===== src/rtl/unit_test_run_scheduler.sv =====
// Sequences enabled hardware test slots one at a time, times each out if needed,
// and streams per-test results to a logger while keeping pass/fail/timeout tallies.
module unit_test_run_scheduler #(
    parameter int NUM_TESTS = 8,
    parameter int TMO_W     = 16,
    parameter int ID_W      = $clog2(NUM_TESTS),
    parameter int CNT_W     = $clog2(NUM_TESTS + 1)
) (
    input  logic                 clk,
    input  logic                 rst,
    input  logic                 start,
    input  logic [NUM_TESTS-1:0] enable_mask,
    input  logic [TMO_W-1:0]     timeout_cycles,
    input  logic                 abort_req,
    output logic                 test_start,
    output logic                 test_abort,
    output logic [ID_W-1:0]      test_id,
    input  logic                 test_done,
    input  logic                 test_pass,
    output logic                 log_valid,
    input  logic                 log_ready,
    output logic [ID_W-1:0]      log_id,
    output logic [1:0]           log_status,
    output logic                 busy,
    output logic                 run_done,
    output logic                 all_pass,
    output logic [CNT_W-1:0]     pass_count,
    output logic [CNT_W-1:0]     fail_count,
    output logic [CNT_W-1:0]     timeout_count
);

    localparam logic [1:0] ST_PASS    = 2'b01;
    localparam logic [1:0] ST_FAIL    = 2'b10;
    localparam logic [1:0] ST_TIMEOUT = 2'b11;

    typedef enum logic [2:0] {
        S_IDLE, S_SELECT, S_LAUNCH, S_WAIT, S_LOG, S_FINISH
    } state_t;

    state_t               state, state_nxt;
    logic [NUM_TESTS-1:0] pending, pending_nxt;
    logic [ID_W-1:0]      idx, idx_nxt;
    logic [TMO_W-1:0]     tmo, tmo_nxt;
    logic [TMO_W-1:0]     timer, timer_nxt, timer_inc;
    logic                 abort_flag, abort_nxt;
    logic                 test_start_nxt, test_abort_nxt, log_valid_nxt;
    logic                 busy_nxt, run_done_nxt, all_pass_nxt;
    logic [ID_W-1:0]      log_id_nxt;
    logic [1:0]           log_status_nxt;
    logic [CNT_W-1:0]     pass_nxt, fail_nxt, tmo_cnt_nxt;

    // Timer counts cycles since the launch pulse and parks at all-ones.
    assign timer_inc = (timer == '1) ? timer : timer + TMO_W'(1);
    assign test_id   = idx;

    always_comb begin
        state_nxt      = state;
        pending_nxt    = pending;
        idx_nxt        = idx;
        tmo_nxt        = tmo;
        timer_nxt      = timer;
        abort_nxt      = abort_flag;
        test_start_nxt = 1'b0;
        test_abort_nxt = 1'b0;
        log_valid_nxt  = 1'b0;
        run_done_nxt   = 1'b0;
        busy_nxt       = busy;
        all_pass_nxt   = all_pass;
        log_id_nxt     = log_id;
        log_status_nxt = log_status;
        pass_nxt       = pass_count;
        fail_nxt       = fail_count;
        tmo_cnt_nxt    = timeout_count;

        if (busy && abort_req) abort_nxt = 1'b1;

        case (state)
            S_IDLE: begin
                if (start) begin
                    pending_nxt  = enable_mask;
                    tmo_nxt      = timeout_cycles;
                    idx_nxt      = '0;
                    abort_nxt    = 1'b0;
                    all_pass_nxt = 1'b0;
                    pass_nxt     = '0;
                    fail_nxt     = '0;
                    tmo_cnt_nxt  = '0;
                    busy_nxt     = 1'b1;
                    state_nxt    = S_SELECT;
                end
            end
            S_SELECT: begin
                // pending holds only slots at or above idx, so empty means the run is over.
                if (abort_flag || pending == '0) begin
                    run_done_nxt = 1'b1;
                    busy_nxt     = 1'b0;
                    all_pass_nxt = (fail_count == '0) && (timeout_count == '0);
                    state_nxt    = S_FINISH;
                end else if (!pending[idx]) begin
                    idx_nxt = idx + ID_W'(1);
                end else begin
                    test_start_nxt = 1'b1;
                    timer_nxt      = '0;
                    state_nxt      = S_LAUNCH;
                end
            end
            S_LAUNCH: begin
                timer_nxt = timer_inc;
                state_nxt = S_WAIT;
            end
            S_WAIT: begin
                timer_nxt = timer_inc;
                if (test_done) begin
                    log_status_nxt = test_pass ? ST_PASS : ST_FAIL;
                    log_id_nxt     = idx;
                    log_valid_nxt  = 1'b1;
                    state_nxt      = S_LOG;
                end else if (tmo != '0 && timer >= tmo - TMO_W'(1)) begin
                    test_abort_nxt = 1'b1;
                    log_status_nxt = ST_TIMEOUT;
                    log_id_nxt     = idx;
                    log_valid_nxt  = 1'b1;
                    state_nxt      = S_LOG;
                end
            end
            S_LOG: begin
                log_valid_nxt = 1'b1;
                if (log_ready) begin
                    log_valid_nxt = 1'b0;
                    case (log_status)
                        ST_PASS: pass_nxt    = pass_count + CNT_W'(1);
                        ST_FAIL: fail_nxt    = fail_count + CNT_W'(1);
                        default: tmo_cnt_nxt = timeout_count + CNT_W'(1);
                    endcase
                    pending_nxt = pending & ~(NUM_TESTS'(1) << idx);
                    idx_nxt     = idx + ID_W'(1);
                    state_nxt   = S_SELECT;
                end
            end
            S_FINISH: state_nxt = S_IDLE;
            default:  state_nxt = S_IDLE;
        endcase
    end

    always_ff @(posedge clk) begin
        if (rst) begin
            state         <= S_IDLE;
            pending       <= '0;
            idx           <= '0;
            abort_flag    <= 1'b0;
            test_start    <= 1'b0;
            test_abort    <= 1'b0;
            log_valid     <= 1'b0;
            log_id        <= '0;
            log_status    <= '0;
            busy          <= 1'b0;
            run_done      <= 1'b0;
            all_pass      <= 1'b0;
            pass_count    <= '0;
            fail_count    <= '0;
            timeout_count <= '0;
        end else begin
            state         <= state_nxt;
            pending       <= pending_nxt;
            idx           <= idx_nxt;
            abort_flag    <= abort_nxt;
            test_start    <= test_start_nxt;
            test_abort    <= test_abort_nxt;
            log_valid     <= log_valid_nxt;
            log_id        <= log_id_nxt;
            log_status    <= log_status_nxt;
            busy          <= busy_nxt;
            run_done      <= run_done_nxt;
            all_pass      <= all_pass_nxt;
            pass_count    <= pass_nxt;
            fail_count    <= fail_nxt;
            timeout_count <= tmo_cnt_nxt;
        end
    end

    // Timeout value and timer are only consumed after being loaded, so they carry no reset.
    always_ff @(posedge clk) begin
        tmo   <= tmo_nxt;
        timer <= timer_nxt;
    end

endmodule


===== config.mk =====
export PLATFORM = asap7
export DESIGN_NAME = unit_test_run_scheduler
export DESIGN_NICKNAME = d
export VERILOG_FILES = /design/src/rtl/unit_test_run_scheduler.sv
export SDC_FILE = /design/constraint.sdc
export NUM_CORES = 1
export LEC_CHECK = 0
export BUFFER_PORTS_ARGS = -buffer_cell BUFx2_ASAP7_75t_R
export CORE_AREA = 2 2 11.3 15.2
export CORNER = WC
export CTS_CLUSTER_DIAMETER = 50
export DETAILED_ROUTE_END_ITERATION = 16
export DIE_AREA = 0 0 13.3 17.2
export GPL_TIMING_DRIVEN = 0
export PLACE_DENSITY = 0.77
export SETUP_SLACK_MARGIN = 5.0
export SYNTH_ARGS = -nofsm -noshare
export SYNTH_HDL_FRONTEND = slang
export SYNTH_SLANG_ARGS = --single-unit

===== constraint.sdc =====
# times in ps, capacitances in fF
create_clock -name clk -period 600 [get_ports clk]
set_clock_uncertainty 20 [all_clocks]
set_input_delay 30 -clock clk [delete_from_list [all_inputs] [get_ports clk]]
set_output_delay 30 -clock clk [all_outputs]
set_load 1 [all_outputs]

==> summary.txt, run 1 <==
Main area contributors after synthesis -> DFFHQNx1 33%, AO21x1 8.1%, NAND2x1 4.6%, XNOR2x2 4.6%, AND2x2 4.3%
R2r worst-path depth -> 11
DP Area -> 69.4 um^2
Static Leakage -> 1010 nW
Max VDD drop -> 2.67 mV
Synthesized flop and latch total -> 70
Die X -> 13.3 um
Highest Clock Rate -> 1.63 GHz
RSZ-0062 raised after global routing -> yes
Top FF cell, synth -> DFFHQNx1
Yosys top cell by area -> DFFHQNx1
Finished Cell Area -> 79.0 um^2
Mapped Area -> 62.5 um^2
Worst r2r src -> tmo[4]
Total Power -> 0.000644 W
Setup TNS Final -> -25.4 ps
Largest net degree at the start of global routing -> 12
Clk slew on worst S/H paths -> 34 ps
DIE AREA -> 229 um^2
Pre-antenna DRT Iters -> 4
Antenna cells -> 0
Initial core utilization -> 52.2%
I/O pins -> 57
NumNets Final -> 712
Wire length per cell -> 1.76 um
Congestion Overflow GR -> 0
I/O Buffers -> 56
Top-area cell type share of the netlist area -> 32.6%
Crit path to -> state[2]
Worst-Margin Slew -> 135 ps
Remaining DRCs -> 0
Failing checks -> setup timing
Clk sinks -> 70
Final std cells w/o fill -> 782
WL M4 -> 83 um
Tcrit/Tclk final -> 103%
CP Launch Point -> tmo[4]
Worst setup SP type -> register
Via-to-Cell Ratio -> 6.51
Via count -> 5093
Maxcap violations -> 0
M3 routed WL -> 782 um
Max-slew violation count -> 0
Iter 0 DRT Violations -> 100
Status -> complete, but fails checks
# setup viols final -> 3
R2R setup slack -> -15 ps
CP Capture Type -> register
Multi-input gate area -> 37.1 um^2
Vias in the first global route -> 4911
Die height -> 17.2 um
Final WL -> 1.37 mm
Final Hold Vio Count -> 0
CTS Buf Count -> 9
Critical-path maximum fanout -> 6
Fill cells -> 659
Global Route Usage Sum -> 7.18%
Routed length on M2 -> 460 um
Post-route ant nets -> 0
Clock Latency Late Sink -> 92 ps
Max clock buf depth -> 2
Cells after DPL -> 664
Power per cell area -> 8150 nW/um^2
WP data arrival -> 664 ps
CP required -> 649 ps
Final worst setup slack -> -15.1 ps
Area grow syn2layout -> 26.4%
YS warnings -> 1
TritonCTS clock tree -> built
Share of cells above drive strength 1 -> 45.6%
Critical path class -> reg2reg
Synth unique cells -> 40
Post-DP HPWL -> 1.02 mm
R2R Path End -> state[2]
Syn_nets -> 543
Slew headroom -> 57.8%
Synth Area per Inst -> 0.122 um^2
Hold_ws -> 4.00 ps
Sequential area share after synthesis -> 32.6%
Root buffer cell -> BUFx4
Final min period -> 615 ps
Area of the core -> 120 um^2
CTS H-tree lvls -> 3
GP Congestion -> 0.520
Syn Inst Count -> 512
Reg area -> 20.4 um^2
Row Count -> 48
HP Class -> in2reg
FFs w/ async S/R, synth -> 0%
First-pass GRT wire length -> 2.21 mm
==> how the worst min path moves through the flow <==
stage / end / slack (ps) / cells after the start / from
after floorplan: tmo[8] / 23 / 1 / timeout_cycles[8]
after global placement: tmo[3] / 48 / 2 / timeout_cycles[3]
after detailed placement: tmo[8] / 49 / 2 / timeout_cycles[8]
after CTS: tmo[4] / 0.04 / 4 / timeout_cycles[4]
after global routing: pending[5] / 0.5 / 5 / enable_mask[5]
final: pending[5] / 4 / 5 / enable_mask[5]
==> cell type report <==
type | instances | area share (%)
Tap cell | 96 | 3.54
Inverter | 61 | 3.40
Multi-Input combinational cell | 350 | 46.9
Buffer | 28 | 3.03
Sequential cell | 70 | 25.8
Clock buffer | 14 | 2.01
Timing Repair Buffer | 161 | 15.1
Clock inverter | 2 | 0.185
==> cell families (layout without fill, tap and decap cells) <==
| kind of cell | count (synthesis) | count (layout) | synth area share (%) |
|---|---|---|---|
| compound gates | 137 | 137 | 24.0 |
| xor+xnor | 23 | 23 | 5.95 |
| fa+ha+maj | 2 | 2 | 0.420 |
| buf+inv | 92 | 266 | 8.40 |
| flops | 70 | 70 | 32.6 |
| simple gates | 188 | 188 | 28.6 |
==> synth_stat cells (all sizes together), types with 10 or more instances <==
master  number
DFFHQN      70
INV         61
NAND2       33
OAI21       11
AOI21       20
OR3         24
AND2        32
OA211       18
OR4         10
OA21        14
XNOR2       20
AO21        58
NOR2        29
AND3        32
BUF         31
==> power by group <==
part | total (W) | internal [W] | switching (W)
clock | 0.0000760 | 0.0000379 | 0.0000381
combinational | 0.000369 | 0.000191 | 0.000177
sequential | 0.000199 | 0.000167 | 0.0000310
==> sequential cells by signal, summed over array words and instances (netlist names) <==
register	cells
abort_flag	1
all_pass	1
busy	1
fail_count	4
log_id	3
log_status	2
log_valid	1
pass_count	4
pending	8
run_done	1
state	3
test_abort	1
test_id	3
test_start	1
timeout_count	4
timer	16
tmo	16
==> cells in the final DEF (no fill, tap or decap), drive strengths merged <==
cell type    n
XNOR2       20
MAJ          2
AOI221       4
OAI21       11
OR5          2
DFFHQN      70
OR3         24
OA22         2
OA21        14
AND4         7
OA211       18
AND5         7
BUF        203
NOR2        29
AO31         1
INV         63
NAND2       33
XOR2         3
AND3        32
AO22         2
NAND3        2
AOI211       1
OAI22        3
OA31         2
AO21        58
OR2          7
AND2        32
NOR3         3
OR4         10
AO221        1
AOI21       20
==> layer usage <==
metal | global-route usage [%] | share of wire [%] | vias to the layer above
M1 | - | - | 2081
M2 | 13.0 | 33 | 2762
M3 | 17.0 | 57 | 202
M4 | 2.15 | 6.0 | 48
M5 | 2.19 | 3.4 | 0
M6 | 0 | 0 | 0
M7 | 0 | 0 | -
==> worst max-delay path, stage by stage (launching register included) <==
cell	delay, ps
DFFHQNx1	90
AND5x2	73
BUFx6f	35
AND3x1	41
AND2x2	34
XNOR2x2	57
XNOR2x1	31
OR5x1	79
OR2x2	50
AND4x2	36
BUFx6f	27
NOR3x1	19
==> metrics by stage <==
stage	util, %	setup WS, ps
floorplan	-	-33.8
global placement	58.0	-62.5
detailed placement	58.0	-63.9
CTS	64.3	-11.6
global route	66.0	-25.5
finish	66.0	-15.1
==> repair_timing <==
action / CTS / global route
setup buffers: 11 / 20
resized for setup: 7 / 9
hold endpoints to repair: 34 / 4
pin swaps: 8 / 7
hold buffers: 70 / 4
endpoints found under the setup margin: 13 / 21
(Power assumes the default switching activity.)
==> run 2, diff against run 1 <==
--- a/config.mk
+++ b/config.mk
@@ -5,12 +5,13 @@
 export SDC_FILE = /design/constraint.sdc
 export NUM_CORES = 1
 export LEC_CHECK = 0
+export ABC_AREA = 1
 export BUFFER_PORTS_ARGS = -buffer_cell BUFx2_ASAP7_75t_R
-export CORE_AREA = 2 2 11.3 15.2
+export CORE_AREA = 2 2 12.1 16.2
 export CORNER = WC
 export CTS_CLUSTER_DIAMETER = 50
 export DETAILED_ROUTE_END_ITERATION = 16
-export DIE_AREA = 0 0 13.3 17.2
+export DIE_AREA = 0 0 14.1 18.2
 export GPL_TIMING_DRIVEN = 0
 export PLACE_DENSITY = 0.77
 export SETUP_SLACK_MARGIN = 5.0
==> summary.txt, run 2 <==
I/O pins -> 57 (unchanged)
HP Class -> in2reg
Iter 0 DRT Violations -> 146 (+46%)
Pre-antenna DRT Iters -> 4 (unchanged)
Top cells by count, synth -> 115 x INVx1, 70 x DFFHQNx1, 64 x NOR2x1
Share of cells above drive strength 1 -> 38.3% (-7.3 points)
Die height -> 18.2 um (+5.8%)
FFs w/ async S/R, synth -> 0% (unchanged)
Most common cell in the netlist -> INVx1
Power per cell area -> 8790 nW/um^2 (+7.9%)
Static Leakage -> 1140 nW (+13%)
Slowest cell delay on critical path -> 86 ps (-4 ps)
Tcrit/Tclk final -> 101% (-1.1 points)
YS warnings -> 1 (unchanged)
Cells after DPL -> 816 (+23%)
Worst-Margin Slew -> 116 ps (-19.5 ps)
Post-route ant nets -> 0 (unchanged)
Critical-path maximum fanout -> 6 (unchanged)
Congestion Overflow GR -> 0 (unchanged)
CTS Buf Count -> 9 (unchanged)
Synth unique cells -> 35 (-13%)
Initial core utilization -> 52.7% (+0.46 points)
Simple-gate share of the synthesized area -> 35.5% (+7.0 points)
Maxcap violations -> 0 (unchanged)
Most common cell after layout, fill and taps aside -> BUFx2
Final std cells w/o fill -> 952 (+22%)
Syn Inst Count -> 657 (+28%)
Final worst setup slack -> -8.61 ps (+6.45 ps)
Root buffer cell -> BUFx4
Slowest cell on crit path -> DFFHQNx1
Final Hold Vio Count -> 0 (unchanged)
Global Route Usage Sum -> 7.79% (+0.61 points)
Area share of fa/ha/maj cells after synthesis -> 0.177% (-0.24 points)
Yosys top cell by area -> DFFHQNx1
Clk slew on worst S/H paths -> 40 ps (+6 ps)
Slew headroom -> 63.9% (+6.1 points)
Remaining DRCs -> 0 (unchanged)
Max clock buf depth -> 2 (unchanged)
CTS H-tree lvls -> 3 (unchanged)
Highest Clock Rate -> 1.64 GHz (+1.1%)
Vias in the first global route -> 5989 (+22%)
Critical path class -> reg2reg
Mapped Area -> 74.3 um^2 (+19%)
RSZ-0062 raised after global routing -> yes
R2R setup slack -> -9 ps (+6 ps)
Row Count -> 52 (+8.3%)
DIE AREA -> 257 um^2 (+12%)
Total Power -> 0.000823 W (+28%)
XOR/XNOR share of the synthesized area -> 1.51% (-4.4 points)
Post-synthesis compound-gate area fraction -> 25.2% (+1.2 points)
Largest family of logic cells by synthesized area -> simple AND/OR/NAND/NOR gates
Clk sinks -> 70 (unchanged)
Via count -> 5953 (+17%)
Die X -> 14.1 um (+6.0%)
Fill cells -> 750 (+14%)
Area of the core -> 141 um^2 (+18%)
Post-DP HPWL -> 1.23 mm (+21%)
Clock Latency Late Sink -> 94 ps (+3 ps)
Area grow syn2layout -> 26.0%
# setup viols final -> 8 (+5)
Failing checks -> setup timing
CP cell instances -> BUFx6f > NAND2x2 > NOR2x2 > NAND2x2 > NOR2x2 > AND3x4 > OAI21x1 > NAND2x2 > NOR2x2 > AOI21x1 > NAND2x1 > OAI21x1 > AOI21x1 > INVx3 > AOI21x1
Largest net degree at the start of global routing -> 14 (+2)
Max VDD drop -> 3.41 mV (+28%)
Final min period -> 609 ps (-6.45 ps)
CP Capture Type -> register
Syn_nets -> 688 (+27%)
GP Congestion -> 0.588 (+13%)
Via-to-Cell Ratio -> 6.25 (-4.0%)
CP required -> 651 ps (+2 ps)
Final WL -> 1.62 mm (+18%)
Synthesized flop and latch total -> 70 (unchanged)
R2R Path End -> log_status[1]
I/O Buffers -> 55 (-1.8%)
CP Launch Point -> tmo[4]
Worst setup SP type -> register
R2r worst-path depth -> 15 (+4)
TritonCTS clock tree -> built
WP data arrival -> 660 ps (-4 ps)
Most frequent cells in the layout -> 188 x BUFx2, 112 x INVx1, 70 x DFFHQNx1, 61 x NOR2x1, 53 x NAND2x1
Crit path to -> log_status[1]
Worst r2r src -> tmo[4]
Wire length per cell -> 1.70 um (-3.4%)
First-pass GRT wire length -> 2.66 mm (+20%)
NumNets Final -> 874 (+23%)
Top-area cell type share of the netlist area -> 27.5% (-5.2 points)
Synth Area per Inst -> 0.113 um^2 (-7.4%)
Max-slew violation count -> 0 (unchanged)
Main area contributors after synthesis -> DFFHQNx1 27%, NOR2x1 7.5%, INVx1 6.8%, AOI21x1 6.7%, NAND2x1 6.6%
Sequential area share after synthesis -> 27.5% (-5.2 points)
Antenna cells -> 0 (unchanged)
Biggest regs -> timer x16, tmo x16, pending x8
Top FF cell, synth -> DFFHQNx1
Status -> complete, but fails checks
[run 2: critical path, delay by kind of cell, from the launching register on]
kind / cells / cell delay (ps)
AO/OA/AOI/OAI: 5 / 147
buffers and inverters: 2 / 61
flip-flops: 1 / 86
AND/OR/NAND/NOR: 8 / 265
[run 2: report_power, final]
group	switching [W]	internal, W
Combinational	0.000307	0.000226
Clock	0.0000439	0.0000453
Sequential	0.0000274	0.000172
[run 2: kinds of logic after synthesis]
logic type,Yosys count
AND/OR/NAND/NOR,259
AO/OA/AOI/OAI,173
buffers and inverters,147
flip-flops,70
XOR/XNOR,7
adder cells (fa/ha/maj),1
[run 2: metrics by stage]
stage	instance area, um^2	setup slack [ps]	utilization (%)	hold WS [ps]	TNS, ps
after CTS	92.1	-16.1	65.3	0.116	-94.8
final	93.6	-8.61	66.4	2.60	-57.0
after global routing	93.6	-32.4	66.4	0.532	-248
after detailed placement	81.4	-105	57.7	47.3	-1015
after floorplan	74.4	-44.5	-	22.7	-355
after global placement	81.4	-92.7	57.7	46.2	-886
[run 2: layout make-up]
type / count / area (um^2) / share of cell area, %
multi-input cells: 440 / 47.3 / 50.5
repair buffers: 175 / 13.0 / 13.9
well taps: 104 / 3.03 / 3.24
inverters: 120 / 5.41 / 5.78
clock buffers: 12 / 1.68 / 1.79
plain buffers: 27 / 2.22 / 2.37
flip-flops and latches: 70 / 20.4 / 21.8
clock inverters: 4 / 0.598 / 0.639
[run 2: worst min-delay path by stage]
stage               depth (start not counted)         end          startpoint
floorplan                                   1     tmo[13]  timeout_cycles[13]
global placement                            2   log_id[1]                 rst
detailed placement                          2   log_id[1]                 rst
CTS                                         4  pending[0]      enable_mask[0]
global route                                5   log_valid           log_ready
finish                                      5   log_valid           log_ready
[run 2: what timing repair did]
item / CTS / global route
gates resized for setup: 10 / 13
endpoints found under the hold margin: 38 / 2
setup endpoints to repair: 16 / 24
pin swaps: 20 / 10
hold buffers: 74 / 2
setup buffers: 32 / 12
[run 2: per-layer routing]
| metal | vias to the layer above | part of all wire, % | track usage (%) | wire, um |
|---|---|---|---|---|
| M2 | 3183 | 32 | 13.5 | 509 |
| M7 | - | 0 | 0 | 0 |
| M4 | 55 | 6.0 | 2.03 | 97 |
| M1 | 2495 | - | - | - |
| M6 | 0 | 0 | 0 | 0 |
| M5 | 0 | 3.6 | 2.16 | 58 |
| M3 | 220 | 59 | 19.3 | 950 |
